**src/rtl/reservation_station_add.sv**
```systemverilog
// Single-entry add/sub reservation station with CDB snooping.
// Operands forward from the CDB at issue time and while waiting.
module reservation_station_add #(
  parameter logic [2:0]  MY_TAG      = 3'd1,
  parameter int unsigned EXEC_CYCLES = 2
) (
  input  logic        Clock,
  input  logic        Reset,
  input  logic        Issue,
  input  logic        Issue_Op,
  input  logic [15:0] Issue_Vj,
  input  logic [15:0] Issue_Vk,
  input  logic [2:0]  Issue_Qj,
  input  logic [2:0]  Issue_Qk,
  input  logic [2:0]  Qi_CDB,
  input  logic [15:0] Qi_CDB_data,
  output logic        Busy,
  output logic        Done_ADD,
  output logic [15:0] Q_ADD
);

  typedef enum logic [1:0] {
    IDLE,
    WAIT_OPS,
    EXEC,
    DONE
  } state_t;

  localparam logic [3:0] CNT_INIT = 4'(EXEC_CYCLES - 1);

  state_t      state_q;
  logic        busy_q;
  logic        done_q;
  logic        op_q;
  logic [15:0] vj_q;
  logic [15:0] vk_q;
  logic [15:0] q_q;
  logic [2:0]  qj_q;
  logic [2:0]  qk_q;
  logic [3:0]  cnt_q;

  logic [15:0] src_vj;
  logic [15:0] src_vk;
  logic [2:0]  src_qj;
  logic [2:0]  src_qk;
  logic        hit_j;
  logic        hit_k;
  logic [15:0] vj_d;
  logic [15:0] vk_d;
  logic [2:0]  qj_d;
  logic [2:0]  qk_d;
  logic        ready_d;
  logic [15:0] res;
  logic        grant;

  // In IDLE the incoming issue fields are snooped, otherwise the stored ones.
  always_comb begin
    src_vj  = vj_q;
    src_vk  = vk_q;
    src_qj  = qj_q;
    src_qk  = qk_q;
    if (state_q == IDLE) begin
      src_vj = Issue_Vj;
      src_vk = Issue_Vk;
      src_qj = Issue_Qj;
      src_qk = Issue_Qk;
    end
    hit_j   = (Qi_CDB != 3'd0) && (Qi_CDB == src_qj);
    hit_k   = (Qi_CDB != 3'd0) && (Qi_CDB == src_qk);
    vj_d    = hit_j ? Qi_CDB_data : src_vj;
    vk_d    = hit_k ? Qi_CDB_data : src_vk;
    qj_d    = hit_j ? 3'd0 : src_qj;
    qk_d    = hit_k ? 3'd0 : src_qk;
    ready_d = (qj_d == 3'd0) && (qk_d == 3'd0);
  end

  assign res   = op_q ? (vj_q - vk_q) : (vj_q + vk_q);
  assign grant = (Qi_CDB == MY_TAG);

  always_ff @(posedge Clock) begin
    if (Reset) begin
      state_q <= IDLE;
      busy_q  <= 1'b0;
      done_q  <= 1'b0;
      op_q    <= 1'b0;
      vj_q    <= 16'h0000;
      vk_q    <= 16'h0000;
      q_q     <= 16'h0000;
      qj_q    <= 3'd0;
      qk_q    <= 3'd0;
      cnt_q   <= 4'd0;
    end else begin
      unique case (state_q)
        IDLE: begin
          if (Issue) begin
            busy_q <= 1'b1;
            op_q   <= Issue_Op;
            vj_q   <= vj_d;
            vk_q   <= vk_d;
            qj_q   <= qj_d;
            qk_q   <= qk_d;
            if (ready_d) begin
              state_q <= EXEC;
              cnt_q   <= CNT_INIT;
            end else begin
              state_q <= WAIT_OPS;
            end
          end
        end
        WAIT_OPS: begin
          vj_q <= vj_d;
          vk_q <= vk_d;
          qj_q <= qj_d;
          qk_q <= qk_d;
          if (ready_d) begin
            state_q <= EXEC;
            cnt_q   <= CNT_INIT;
          end
        end
        EXEC: begin
          if (cnt_q == 4'd0) begin
            state_q <= DONE;
            q_q     <= res;
            done_q  <= 1'b1;
          end else begin
            cnt_q <= cnt_q - 4'd1;
          end
        end
        DONE: begin
          if (grant) begin
            state_q <= IDLE;
            busy_q  <= 1'b0;
            done_q  <= 1'b0;
          end
        end
        default: state_q <= IDLE;
      endcase
    end
  end

  assign Busy     = busy_q;
  assign Done_ADD = done_q;
  assign Q_ADD    = q_q;

endmodule

```
**config.mk**
```make
export PLATFORM = ihp-sg13g2
export DESIGN_NAME = reservation_station_add
export DESIGN_NICKNAME = d
export VERILOG_FILES = /design/src/rtl/reservation_station_add.sv
export SDC_FILE = /design/constraint.sdc
export NUM_CORES = 1
export LEC_CHECK = 0
export ABC_AREA = 1
export ABC_CLOCK_PERIOD_IN_PS = 3100
export BUFFER_PORTS_ARGS = -buffer_cell sg13g2_buf_2
export CELL_PAD_IN_SITES_DETAIL_PLACEMENT = 0
export CELL_PAD_IN_SITES_GLOBAL_PLACEMENT = 1
export CORE_MARGIN = 17
export CORE_UTILIZATION = 47
export DETAILED_ROUTE_END_ITERATION = 8
export GPL_TIMING_DRIVEN = 0
export PLACE_DENSITY = 0.95
export SLEW_MARGIN = 20
export SYNTH_ARGS = -nofsm -noshare
export SYNTH_HDL_FRONTEND = slang
export SYNTH_SLANG_ARGS = --single-unit
export TNS_END_PERCENT = 20
```
**constraint.sdc**
```tcl
create_clock -name Clock -period 3.1 [get_ports Clock]
set_input_delay 0 -clock Clock [delete_from_list [all_inputs] [get_ports Clock]]
set_output_delay 0 -clock Clock [all_outputs]
set_load 0.02 [all_outputs]
```
==> results.md, run 1 <==
Yosys:
- For this run, the number of Yosys warnings is 1.
- Synthesis handed over a netlist of 537 instances.
- The number of unique standard cell types used by synthesis is 29.
- The synthesized design devotes to its leading area cell type 42.9% of total area.
- In the post-synthesis netlist, the biggest area contributors are sg13g2_dfrbpq_1 43%, sg13g2_a21oi_1 13%, sg13g2_o21ai_1 8.3%.
- After synthesis the cells add up to 7200 um^2.
- The sequential fraction of the synthesis area is between 40% and 50%.
- The synthesized design spends more area on one cell type than any other, namely sg13g2_dfrbpq_1.
- The flip-flop and latch count after synthesis is 63.
- After synthesis, the mean cell area works out to 13.4 um^2.

Global route:
- The pin count of the biggest net entering global routing is 17.
- The via count of the first global-routing pass is 4426.
- The first global-routing pass estimated 28.7 mm of wire.
- Across every metal layer, demand over resource in global routing totals 10.3%.
- Summed over all layers, the global routing overflow is 0.
- The initial antenna violation count is 0.

Critical path:
- In this run the critical register-to-register path is captured at cnt_q[1]$_SDFFE_PP0P_.
- The arrival time at the worst endpoint is 2.66 ns.
- The total buffers and inverters traversed by the critical path is 4.
- For the worst setup path, the data required time is between 3 and 4 ns.
- The slack of the worst reg-to-reg path is 0.65 ns.
- The kind of cell with the highest combined delay along the critical path is simple AND/OR/NAND/NOR gates.
- In this design, the critical path's most frequently occurring cell is sg13g2_nor2_1.
- The critical path runs through a total of 18 cells.
- The worst setup path is launched from a flop.
- Tracing the worst setup path back leads to its startpoint at state_q[1]$_SDFFE_PP0P_.
- On the critical path, the stage with the largest delay is an instance of sg13g2_dfrbpq_1.
- The critical path ends at cnt_q[1]$_SDFFE_PP0P_.
- The worst setup path is of the flop to flop kind.
- The stage delay of the slowest cell on the critical path is 0.22 ns.
- The critical path goes through nor2_2 > buf_4 > buf_1 > o21ai_1 > nand2b_1 > a221oi_1 > nand2_2 > inv_1 > nor2_1 > nor3_1 > nand4_1 > nand2_1 > nand3_1 > nor2_1 > inv_1 > a21o_1 > a22oi_1 > nor2_1.
- The number of cells on the worst reg-to-reg path is 18.
- The critical path capture point type is a flop.
- The peak fanout along the critical path is 8.
- The startpoint of the most critical register-to-register path is state_q[1]$_SDFFE_PP0P_.

Final layout:
- The final standard cell utilization of the core is roughly 67%.
- The final layout contains approximately 850 nets.
- The area growth from synthesis to layout is 39.3%.
- In the layout the commonest cells are 103 x sg13g2_a21oi_1, 77 x sg13g2_buf_2, 68 x sg13g2_dlygate4sd3_1.
- The library cell used most frequently in the layout, excluding fill and tap cells, is sg13g2_a21oi_1.
- The fill cell total of the finished layout is 748.
- The final cell count without fillers is 786.
- The layout cell share with drive strength beyond 1 is 14.8%.
- The repair_antennas step left the layout with diodes totalling 0.

Timing:
- The routed design could run at a clock period as short as 2.45 ns.
- Setup violations remaining at the end of the flow were counted as 0.
- The final-report hold violation count is 0.
- In the finished design, the share of the clock period the worst path needs comes to between 70% and 80%.
- On the final layout, the worst clock skew is 0.00712 ns.
- The worst relative slew slack is 89.7%.
- Setup repair after global routing left no endpoint under its margin.
- The count of final max-slew check failures came to 0.
- Summed over all failing endpoints, the final setup total negative slack is 0 ns.
- The upper clock frequency limit is just over 400 MHz.
- The max-fanout violation count came to 1.
- The worst-margin pin slew is 0.259 ns.

Hold path:
- The startpoint of the tightest hold check path is Qi_CDB[1].
- The path category of the worst min-delay check is input port to flop.

Routing:
- The post-detailed-route wirelength per cell is approximately 23 um.
- After detailed routing, the Metal3 layer carries 7.42 mm of wire.
- In the routed design, unresolved DRC markers number 0.
- The routed via count divided by cell count is 5.70.
- The final wirelength is 18.4 mm.
- The final route contains 4478 vias.
- Wire segments on Metal4 add up to 1.38 mm in the final route.
- The detailed router finished its first iteration with 273 violations.
- In the final routing, the length of wire on Metal2 measures 9.61 mm.
- The count of nets left with antenna violations after detail routing is 0.
- The number of iterations in the first detailed-routing pass is 4.

Clocking:
- The number of buffers created by CTS is 17.
- The CTS tree is built.
- The later pin in the worst-skew pair is clocked with a latency of 0.33 ns.
- The post-CTS setup repair buffer count is 0.
- CTS built an H-tree with a depth of 4.
- Clock-pin slew was measured on the worst setup and hold paths at 0.03 ns.
- The count of clock tree sinks is 63.
- CTS placed an instance of sg13g2_buf_4 at the clock tree root.
- The buffer depth of the longest clock path is 2.

Floorplanning:
- The floorplan step set the die height to 158 um.
- The floorplan step defined a die boundary enclosing ~25000 um^2.
- The total number of tap cells is 0.
- The floorplan has 32 rows.
- The count of pins on the block boundary is 79.
- For this configuration, the core starts out at a cell density of 48.2%.
- The core region is 14900 um^2.
- The width of the chip is approximately 160 um.

Outcome:
- The run finished, with violations left.
- The checks that failed: max-fanout violations.

Power and ir drop:
- IR analysis of the VDD net gives a maximum drop of 8.21 mV.
- Total power for the finished layout comes to 4.40 mW.
- Dividing total power by cell area gives a power density of 439 nW/um^2.
- The static leakage is 375 nW.

Placement:
- Detailed placement finished with a half-perimeter wire length of approximately 13 mm.
- The number of cells after detailed placement is 700.
- The final RePlAce weighted congestion is 0.511.
- In this run the tool buffered the top-level ports with 77 buffer cells.

Flow run:
- The number of max-cap violations is 0.
-- timing repair --
item | CTS | global route
endpoints found under the hold margin | 41 | 0
hold buffers | 68 | 0
resized for setup | 0 | 0
endpoints found under the setup margin | 0 | 0
-- where the power goes --
| group | switching [mW] | internal [mW] |
|---|---|---|
| clock | 0.240 | 0.389 |
| sequential | 0.148 | 1.49 |
| combinational | 1.19 | 0.944 |
-- cell usage after synthesis --
master	instances
sg13g2_and2_1	2
sg13g2_tiehi	1
sg13g2_buf_4	1
sg13g2_xnor2_1	22
sg13g2_o21ai_1	66
sg13g2_a21oi_1	103
sg13g2_nor2b_2	1
sg13g2_a21oi_2	1
sg13g2_inv_4	1
sg13g2_nor3_2	1
sg13g2_nand2_1	48
sg13g2_nor2_2	2
sg13g2_a221oi_1	4
sg13g2_nand3b_1	3
sg13g2_or2_1	4
sg13g2_a22oi_1	1
sg13g2_nor3_1	3
sg13g2_dfrbpq_1	63
sg13g2_xor2_1	9
sg13g2_buf_1	25
sg13g2_nand2_2	14
sg13g2_inv_1	61
sg13g2_nand2b_1	15
sg13g2_nand3_1	10
sg13g2_inv_2	1
sg13g2_nor2_1	62
sg13g2_nand4_1	1
sg13g2_a21o_1	6
sg13g2_nor2b_1	6
-- sequential cells by signal (all words and copies together) (netlist names) --
name and flops:
state_q 2, Done_ADD 1, Busy 1, cnt_q 4
Q_ADD 16, qj_q 3, qk_q 3, vk_q 16
op_q 1, vj_q 16
-- routing by layer --
layer | track usage (%) | share of wire (%) | vias to the layer above
Metal1 | - | - | 2250
Metal2 | 26.8 | 52 | 2016
Metal4 | 0.864 | 7.5 | 2
Metal5 | 0 | 0 | -
Metal3 | 15.1 | 40 | 210
-- worst register-to-register path: stages, from the launching register on --
cell and delay (ns):
sg13g2_dfrbpq_1 0.22, sg13g2_nor2_2 0.15, sg13g2_buf_4 0.14, sg13g2_buf_1 0.17, sg13g2_o21ai_1 0.15, sg13g2_nand2b_1 0.11, sg13g2_a221oi_1 0.18, sg13g2_nand2_2 0.14
sg13g2_inv_1 0.10, sg13g2_nor2_1 0.07, sg13g2_nor3_1 0.10, sg13g2_nand4_1 0.20, sg13g2_nand2_1 0.09, sg13g2_nand3_1 0.11, sg13g2_nor2_1 0.10, sg13g2_inv_1 0.07
sg13g2_a21o_1 0.12, sg13g2_a22oi_1 0.08, sg13g2_nor2_1 0.04
-- layout make-up --
class	instances	area (um^2)	share of cell area (%)
plain buffers	26	196	1.95
clock buffers	17	392	3.91
clock inverters	1	5.44	0.0543
inverters	63	350	3.49
multi-input cells	384	3560	35.5
flip-flops and latches	63	3090	30.8
tie cells	63	457	4.56
repair buffers	169	1980	19.8
-- through the flow --
| stage | hold slack (ns) | cell area (um^2) | setup slack, ns |
|---|---|---|---|
| after floorplan | 0.141 | 7650 | 1.16 |
| after global placement | 0.212 | 8340 | 0.896 |
| after global routing | 0.0340 | 10000 | 0.396 |
| after CTS | 0.0188 | 10000 | 0.696 |
| after detailed placement | 0.213 | 8520 | 0.710 |
| final | 0.0270 | 10000 | 0.649 |
-- how the worst min path moves through the flow --
stage | endpoint | slack, ns | depth (start not counted)
2_1_floorplan | op_q$_SDFFE_PP0P_ | 0.14 | 2
3_3_place_gp | vk_q[8]$_SDFFE_PP0P_ | 0.21 | 3
3_5_place_dp | vk_q[2]$_SDFFE_PP0P_ | 0.21 | 3
4_1_cts | qj_q[0]$_SDFFE_PP0P_ | 0.02 | 6
5_1_grt | qj_q[0]$_SDFFE_PP0P_ | 0.03 | 6
6_report | Busy$_SDFFE_PP0P_ | 0.03 | 5
-- kinds of logic (layout without fill, tap and decap cells) --
group | after synthesis | count (layout) | share of synthesized area [%]
AOI/OAI and AO/OA | 181 | 181 | 23.5
and+or+nand+nor | 172 | 172 | 19.6
buffers and inverters | 89 | 276 | 7.59
DFF | 63 | 63 | 42.9
xor gates and xnor gates | 31 | 31 | 6.25
other | 1 | 63 | 0.101
(Power assumes the default switching activity.)
==> run 2, diff against run 1 <==
ABC_CLOCK_PERIOD_IN_PS = 2060   (was 3100)
CORE_UTILIZATION = 39   (was 47)
PLACE_DENSITY = 0.86   (was 0.95)
clock period = 2.06 ns   (was 3.1 ns; I/O delays follow)
==> run 2 against run 1 <==
Clock skew is 0.0035 ns lower. The flow finishes with violations (max-fanout violations, negative setup slack). Largest cell class unchanged. Setup slack worse by 0.90 ns. Combinational power is 85% higher. Total power is 66% higher. Sequential power is 49% higher. Global-route usage is 1.0 points lower. Utilization is 8.0 points lower. Non-clock buffer count is 79 higher. Cell count is 10% higher. Count of clock-buffer cells in the layout stayed put. Fmax is 6.0% higher. Sequential share of layout area is 1.6 points lower.
==> results.md, run 2 (synthesized netlist as in run 1, its figures left out) <==
Clocking:
- Clock tree synthesis selected as its root buffer the cell sg13g2_buf_4.
- The depth of the CTS H-tree is 4 (unchanged).
- The number of buffers created by CTS is 17 (unchanged).
- The clock transition at the register clock pins on the worst setup and hold paths after CTS is 0.03 ns (about the same).
- The count of clock tree sinks was 63 (unchanged).
- The buffer depth of the longest clock path is 2 (unchanged).
- The insertion delay to the later sink of the worst-skew pair is 0.33 ns (about the same).
- The CTS tree is built.

Hold path:
- The worst hold path cell count is 5 (unchanged).
- In this run the most critical hold path is launched from Qi_CDB[1].
- The tightest min-delay check is of the input port to flop type.
- The terminating pin of the worst hold path is Done_ADD$_SDFFE_PP0P_.

Critical path:
- The cell at the slowest stage of the critical path is sg13g2_dfrbpq_2.
- The slack of the worst reg-to-reg path came to -0.25 ns (-0.90 ns).
- The worst register-to-register path ends at Q_ADD[14]$_SDFFE_PP0P_.
- Among cell families on the critical path, the largest total delay comes from simple AND/OR/NAND/NOR gates.
- The peak fanout along the critical path is 3 (-5).
- The number of cells on the worst reg-to-reg path is 21 (+3).
- The worst setup path is captured at a flop.
- The data required time of the critical path is 2.26 ns (-1.05 ns).
- The stage delay of the slowest cell on the critical path was 0.21 ns (about the same).
- The total buffers and inverters traversed by the critical path is 3 (-1).
- The kind of start point of the critical path is a flop.
- The type of the setup path with the least slack is flop to flop.
- The arrival time at the worst endpoint is 2.52 ns (-0.14 ns).
- The critical path goes through inv_4 > nor2b_2 > xnor2_1 > xnor2_1 > buf_1 > nand2_2 > nand2_2 > nand2_2 > nand3_1 > nand3_1 > nand2_2 > nand3_1 > nand2_2 > nand3_1 > nand2_2 > nand3_1 > buf_1 > a21oi_2 > o21ai_1 > xnor2_1 > a21oi_1.
- The worst register-to-register path begins at op_q$_SDFFE_PP0P_.
- The cell that appears most often on the critical path is sg13g2_nand2_2.
- The total number of cells along the worst setup path came to 21 (+3).

Final layout:
- The net count of the finished layout is 927 (+9.3%).
- The antenna diode instance count was 0 (unchanged).
- The fill cell total of the finished layout is 983 (+31%).
- The register area came to 3100 um^2 (+0.29%).
- The top cell types in the final layout, fill and taps aside, are 129 x sg13g2_buf_1, 97 x sg13g2_a21oi_1, 86 x sg13g2_buf_2.
- The area growth from synthesis to final layout is 47.3%.
- The most frequent standard cell in the layout excluding fill and tap cells is sg13g2_buf_1.
- The layout cell share with drive strength beyond 1 is 16.6% (+1.9 points).
- The combined area of the multi-input logic cells is 3610 um^2 (+1.4%).

Timing:
- The upper clock frequency limit is 432 MHz (+6.0%).
- Setup repair after global routing could not meet its margin everywhere.
- The count of final max-slew check failures was 0 (unchanged).
- The final-report hold violation count came to 0 (unchanged).
- The portion of the clock cycle consumed by the worst path in the final layout is 112% (+33 points).
- The max-fanout violation count came to 1 (unchanged).
- The final hold slack came to 0.0190 ns (-0.00795 ns).
- The worst-margin pin slew is 0.240 ns (-0.0192 ns).
- The worst-case clock skew is 0.00358 ns (-0.00354 ns).
- The final setup violation count is 13 (+13).
- The worst-case setup margin in the final layout was -0.253 ns (-0.902 ns).
- The final critical delay including setup and external delays is 2.31 ns (-0.138 ns).
- The worst relative slew slack is 90.4% (+0.76 points).

Floorplanning:
- The floorplan die area is 28800 um^2 (+16%).
- The total number of tap cells is 0 (unchanged).
- The vertical die dimension is 170 um (+7.7%).
- The core area is 17900 um^2 (+20%).
- The count of pins on the block boundary is 79 (unchanged).
- The width of the chip is 170 um (+7.7%).
- The initial core utilization is 40.2% (-8.0 points).
- The number of rows created at floorplan is 35 (+9.4%).

Global route:
- The initial antenna violation count is 0 (unchanged).
- The via count of the first global-routing pass is 4699 (+6.2%).
- The final global-route overflow total is 0 (unchanged).
- The overall global routing resource usage is 9.31% (-1.0 points).
- The wire length of the first global-routing pass is 30.3 mm (+5.8%).
- The pin count of the biggest net entering global routing is 17 (unchanged).

Routing:
- The count of nets left with antenna violations after detail routing came to 0 (unchanged).
- The Metal3 routed wirelength is 7.23 mm (-2.5%).
- The number of iterations in the first detailed-routing pass is 4 (unchanged).
- The post-detailed-route wirelength per cell is 22.1 um (-5.7%).
- The sum of routed wire segments on Metal2 is 10.7 mm (+12%).
- The routed via count divided by cell count is 5.34 (-6.3%).
- The number of DRC markers in iteration 0 is 330 (+21%).
- The final routed DRC violation total is 0 (unchanged).
- The via count is 4620 (+3.2%).
- The routed length on Metal4 was 1.16 mm (-16%).
- The final wirelength is 19.1 mm (+3.8%).

Power and ir drop:
- The worst voltage drop across the vdd grid is 8.42 mV (+2.6%).
- The power density over cell area is 689 nW/um^2 (+57%).
- The power after layout is 7.31 mW (+66%).
- The static leakage is 527 nW (+40%).

Flow run:
- The number of max-cap violations came to 0 (unchanged).

Outcome:
- The final reports fail on max-fanout violations, negative setup slack.
- The flow ran to the end, but the final reports show violations.

Placement:
- The HPWL after detailed placement is 13.1 mm (-2.3%).
- The number of port buffers is 77 (unchanged).
- The final RePlAce weighted congestion is 0.518 (+1.3%).
[run 2: cell count changes in the layout (fill, tap and decap cells not counted), moves of 5 or more]
cell / change
sg13g2_buf_1: +80
sg13g2_dlygate4sd3_1: -13
sg13g2_buf_2: +9
sg13g2_a21oi_1: -6
sg13g2_a21oi_2: +6
sg13g2_dfrbpq_1: -5
sg13g2_dfrbpq_2: +5
[run 2: final cells by class]
| class | instances | area share, % |
|---|---|---|
| multi-input combinational | 384 | 34.0 |
| sequential | 63 | 29.2 |
| timing repair buffer | 248 | 23.5 |
| tie | 63 | 4.31 |
| clock buffer | 17 | 3.70 |
| inverter | 63 | 3.32 |
| buffer | 26 | 1.85 |
| clock inverter | 1 | 0.0514 |
[run 2: worst max-delay path by stage]
stage,start,end
after CTS,vk_q[1]$_SDFFE_PP0P_,Q_ADD[15]$_SDFFE_PP0P_
after global placement,op_q$_SDFFE_PP0P_,Q_ADD[15]$_SDFFE_PP0P_
after detailed placement,state_q[0]$_SDFFE_PP0P_,cnt_q[1]$_SDFFE_PP0P_
final,op_q$_SDFFE_PP0P_,Q_ADD[14]$_SDFFE_PP0P_
after global routing,op_q$_SDFFE_PP0P_,Q_ADD[14]$_SDFFE_PP0P_
after floorplan,op_q$_SDFFE_PP0P_,Q_ADD[15]$_SDFFE_PP0P_
[run 2: metrics by stage]
| step | setup slack [ns] | cell area (um^2) | TNS [ns] | std cells | utilization (%) |
|---|---|---|---|---|---|
| after global routing | -0.351 | 10600 | -3.47 | 865 | 59.2 |
| final | -0.253 | 10600 | -1.54 | 865 | 59.2 |
| after CTS | -0.0396 | 10500 | -0.0617 | 866 | 58.8 |
| after global placement | -0.209 | 8340 | -0.867 | 676 | 46.6 |
| after floorplan | 0.123 | 7650 | 0 | 599 | - |
| after detailed placement | -0.361 | 8520 | -2.97 | 700 | 47.6 |
[run 2: report_power, final]
group / total, mW / internal, mW / switching (mW)
clock: 0.926 / 0.585 / 0.341
combinational: 3.94 / 1.77 / 2.17
sequential: 2.44 / 2.25 / 0.190
[run 2: worst register-to-register path, delay by kind of cell (launching register included)]
| kind | cells | stage delay (ns) |
|---|---|---|
| flip-flops | 1 | 0.21 |
| AND/OR/NAND/NOR | 12 | 1.11 |
| XOR/XNOR | 3 | 0.37 |
| buffers and inverters | 3 | 0.26 |
| AO/OA/AOI/OAI | 3 | 0.22 |
[run 2: metal layers]
| metal | vias up | GRT usage [%] | part of all wire [%] |
|---|---|---|---|
| Metal5 | - | 0 | 0 |
| Metal4 | 0 | 0.868 | 6.0 |
| Metal2 | 2051 | 25.3 | 56 |
| Metal3 | 164 | 12.7 | 38 |
| Metal1 | 2405 | - | - |
[run 2: timing repair]
| item | in CTS | in global routing |
|---|---|---|
| pin swaps | 17 | 23 |
| gates resized for setup | 12 | 19 |
| setup buffers | 93 | 11 |
| hold buffers | 55 | 0 |
| endpoints found under the hold margin | 41 | 0 |
| gates cloned | 0 | 0 |
| setup endpoints to repair | 36 | 16 |
==> run 3, diff against run 2 <==
ABC_AREA = unset   (was 1)
CORE_UTILIZATION = 41   (was 39)
PLACE_DENSITY = 0.87   (was 0.86)
==> run 3 against run 2 <==
Flip-flop and latch count unchanged. Sequential share of layout area down 2.5 points. Wire length up 9.5%. Die area up 5.7%. Register-to-register slack better by 0.15 ns. Critical endpoint unchanged. Setup slack better by 0.15 ns. Utilization up 1.6 points. First-iteration DRC count down 12%. Sequential power down 17%. Critical path type unchanged. The run still ends with max-fanout violations, negative setup slack unresolved.
==> results.md, run 3 <==
Timing:
- The final-report hold violation count is 0 (unchanged).
- The final setup violation count was 6 (-7).
- The count of final max-slew check failures is 0 (unchanged).
- The worst-margin pin slew was 0.284 ns (+0.0439 ns).
- The final critical delay including setup and external delays came to 2.17 ns (-0.146 ns).
- The worst-case setup margin in the final layout is -0.107 ns (+0.146 ns).
- The final hold slack is 0.0145 ns (-0.00455 ns).
- The portion of the clock cycle consumed by the worst path in the final layout is 105% (-7.1 points).
- The final total negative setup slack is -0.438 ns (+1.10 ns).
- The worst relative slew slack came to 88.7% (-1.8 points).
- The max-fanout violation count is 1 (unchanged).
- The worst-case clock skew came to 0.00912 ns (+0.00553 ns).
- The upper clock frequency limit is 462 MHz (+6.8%).
- Setup repair after global routing could not meet its margin everywhere.

Placement:
- The pre-CTS worst setup slack is -0.665 ns (-0.304 ns).
- The HPWL after detailed placement is 15.4 mm (+17%).
- The final RePlAce weighted congestion is 0.497 (-4.1%).
- The number of port buffers is 77 (unchanged).
- The number of cells after detailed placement came to 730 (+4.3%).
- The area of placed instances came to 9440 um^2 (+11%).

Yosys:
- The sequential fraction of the synthesis area is 38.1% (-4.8 points).
- The flip-flop and latch count after synthesis was 63 (unchanged).
- The average size of a mapped cell is 14.3 um^2 (+7.1%).
- The summed instance area of the synthesized netlist is 8100 um^2 (+13%).
- The number of unique standard cell types used by synthesis is 33 (+14%).
- The top-area cell type share of the netlist area is 38.1% (-4.8 points).
- The count of yosys warnings during synthesis is 1 (unchanged).
- The most frequent cell after synthesis is sg13g2_nor2_1.
- By area the synthesized netlist is led by sg13g2_dfrbpq_1 38%, sg13g2_nor2_1 9.9%, sg13g2_mux2_1 8.7%.
- Among all flip-flop cells after synthesis, the most frequent one is sg13g2_dfrbpq_1.
- The synthesized design spends more area on one cell type than any other, namely sg13g2_dfrbpq_1.
- After synthesis, the most frequently instantiated cells are 110 x sg13g2_nor2_1, 63 x sg13g2_dfrbpq_1, 48 x sg13g2_nor3_1.
- The post-synthesis cell count was 565 (+5.2%).

Routing:
- The post-detailed-route wirelength per cell is 25.0 um (+13%).
- The count of nets left with antenna violations after detail routing is 0 (unchanged).
- The via count was 4793 (+3.7%).
- The routed via count divided by cell count came to 5.72 (+7.1%).
- The number of iterations in the first detailed-routing pass was 5 (+1).
- The number of DRC markers in iteration 0 was 289 (-12%).
- The final wirelength is 20.9 mm (+9.5%).
- The final routed DRC violation total was 0 (unchanged).

Final layout:
- The fill cell total of the finished layout is 987 (+0.41%).
- Leaving out fill and tap cells, the most frequent cell in the layout is sg13g2_nor2_1.
- The layout cell share with drive strength beyond 1 is 19.9% (+3.3 points).
- The final standard cell utilization of the core is 60.7% (+1.6 points).
- Leaving out fill and tap cells, the most frequent cells in the layout are 107 x sg13g2_nor2_1, 97 x sg13g2_buf_2, 71 x sg13g2_buf_1.
- The area growth from synthesis to final layout is 43.0%.
- The net count of the finished layout is 900 (-2.9%).
- The antenna diode instance count is 0 (unchanged).
- The final cell count without fillers is 838 (-3.1%).
- The post-route cell area is 11600 um^2 (+9.3%).

Critical path:
- In this run the critical register-to-register path is launched from vk_q[1]$_SDFFE_PP0P_.
- The number of cells on the worst reg-to-reg path came to 15 (-29%).
- The kind of start point of the critical path is a flop.
- The worst setup path is captured at a flop.
- The peak fanout along the critical path is 5 (+2).
- The data required time of the critical path was 2.24 ns (-0.02 ns).
- The slack of the worst reg-to-reg path was -0.11 ns (+0.15 ns).
- The endpoint of the lowest-slack register-to-register path is Q_ADD[14]$_SDFFE_PP0P_.
- The type of the setup path with the least slack is flop to flop.
- The arrival time at the worst endpoint is 2.34 ns (-0.18 ns).

Global route:
- The pin count of the biggest net entering global routing is 17 (unchanged).
- The final global-route overflow total came to 0 (unchanged).
- The fraction of Metal2 tracks used by global routing is 23.9% (-1.3 points).
- The overall global routing resource usage is 9.22% (-0.091 points).
- The via count of the first global-routing pass is 4711 (+0.26%).
- The Metal3 capacity usage during global routing is 14.0% (+1.3 points).
- The global routing usage on Metal4 was 0.133% (-0.73 points).
- The busiest layer in global routing is Metal2.
- The initial antenna violation count came to 0 (unchanged).
- The wire length of the first global-routing pass is 31.9 mm (+5.2%).

Floorplanning:
- The initial core utilization is 42.5% (+2.3 points).
- The width of the chip is 175 um (+2.8%).
- The core area is 19100 um^2 (+6.5%).
- The number of rows created at floorplan is 36 (+2.9%).
- The count of pins on the block boundary was 79 (unchanged).
- The vertical die dimension was 175 um (+2.8%).
- The floorplan die area is 30500 um^2 (+5.7%).
- The total number of tap cells came to 0 (unchanged).

Clocking:
- The count of clock tree sinks is 63 (unchanged).
- The buffer depth of the longest clock path is 2 (unchanged).
- The number of buffers created by CTS is 17 (unchanged).
- The tree is rooted in a sg13g2_buf_8.
- The CTS tree is built.
- The insertion delay to the later sink of the worst-skew pair came to 0.30 ns (-0.03 ns).
- The clock transition at the register clock pins on the worst setup and hold paths after CTS is 0.03 ns (about the same).
- The depth of the CTS H-tree came to 4 (unchanged).

Hold path:
- The path category of the worst min-delay check is input port to flop.
- The terminating pin of the worst hold path is vk_q[13]$_SDFFE_PP0P_.
- The startpoint of the tightest hold check path is Qi_CDB_data[13].
- The worst hold path cell count came to 4 (-1).

Flow run:
- The number of max-cap violations is 0 (unchanged).

Power and ir drop:
- The static leakage is 558 nW (+5.9%).
- The power density over cell area came to 501 nW/um^2 (-27%).
- The worst voltage drop across the vdd grid is 15.8 mV (+88%).
- The power after layout was 5.81 mW (-21%).

Outcome:
- The flow ran to the end, but the final reports show violations.
- The final reports fail on max-fanout violations, negative setup slack.
run 3: power breakdown:
group / switching (mW) / internal (mW)
clock network: 0.477 / 1.16
logic: 1.11 / 1.03
registers: 0.104 / 1.92
total: 1.69 / 4.11
run 3: logic make-up after synthesis:
logic type,after synthesis,share of synthesized area (%)
compound gates,79,9.85
buf+inv,52,5.69
simple gates,290,30.2
other cells,1,0.0895
xor+xnor,41,7.34
mux,39,8.73
flops,63,38.1
run 3: what timing repair did:
| action | in CTS | in global routing |
|---|---|---|
| endpoints found under the hold margin | 24 | 0 |
| gates resized for setup | 55 | 34 |
| pin swaps | 32 | 17 |
| endpoints found under the setup margin | 46 | 42 |
| setup buffers | 41 | 15 |
| hold buffers | 38 | 0 |
run 3: worst max-delay path: stages (launching register included):
cell	delay, ns
sg13g2_dfrbpq_2	0.20
sg13g2_buf_16	0.08
sg13g2_nor4_2	0.18
sg13g2_a21oi_2	0.12
sg13g2_buf_8	0.09
sg13g2_buf_4	0.07
sg13g2_nor3_1	0.13
sg13g2_xor2_1	0.20
sg13g2_o21ai_1	0.13
sg13g2_a221oi_1	0.22
sg13g2_nor2_2	0.12
sg13g2_nand4_1	0.07
sg13g2_buf_4	0.11
sg13g2_a21oi_1	0.06
sg13g2_nor4_1	0.16
sg13g2_nor3_1	0.07
run 3: cell type report:
class / count / area (um^2) / share of cell area (%)
Tie cell: 63 / 457 / 3.95
Inverter: 13 / 70.8 / 0.611
Clock inverter: 1 / 5.44 / 0.0470
Timing Repair Buffer: 197 / 2170 / 18.7
Sequential cell: 63 / 3090 / 26.7
Multi-Input combinational cell: 449 / 4660 / 40.2
Clock buffer: 17 / 749 / 6.47
Buffer: 35 / 381 / 3.29
run 3: worst max path at each step:
stage	startpoint	endpoint	cells past startpoint
final	vk_q[1]$_SDFFE_PP0P_	Q_ADD[14]$_SDFFE_PP0P_	15
after global routing	vk_q[1]$_SDFFE_PP0P_	Q_ADD[14]$_SDFFE_PP0P_	15
after CTS	vk_q[1]$_SDFFE_PP0P_	Q_ADD[15]$_SDFFE_PP0P_	16
after detailed placement	state_q[0]$_SDFFE_PP0P_	vj_q[14]$_SDFFE_PP0P_	15
after global placement	state_q[0]$_SDFFE_PP0P_	vk_q[13]$_SDFFE_PP0P_	12
after floorplan	vk_q[3]$_SDFFE_PP0P_	Q_ADD[14]$_SDFFE_PP0P_	14
run 3: routing by layer:
layer	part of all wire [%]	routed length, um
Metal2	53	11200
Metal3	42	8840
Metal4	4.5	936
Metal5	0	0
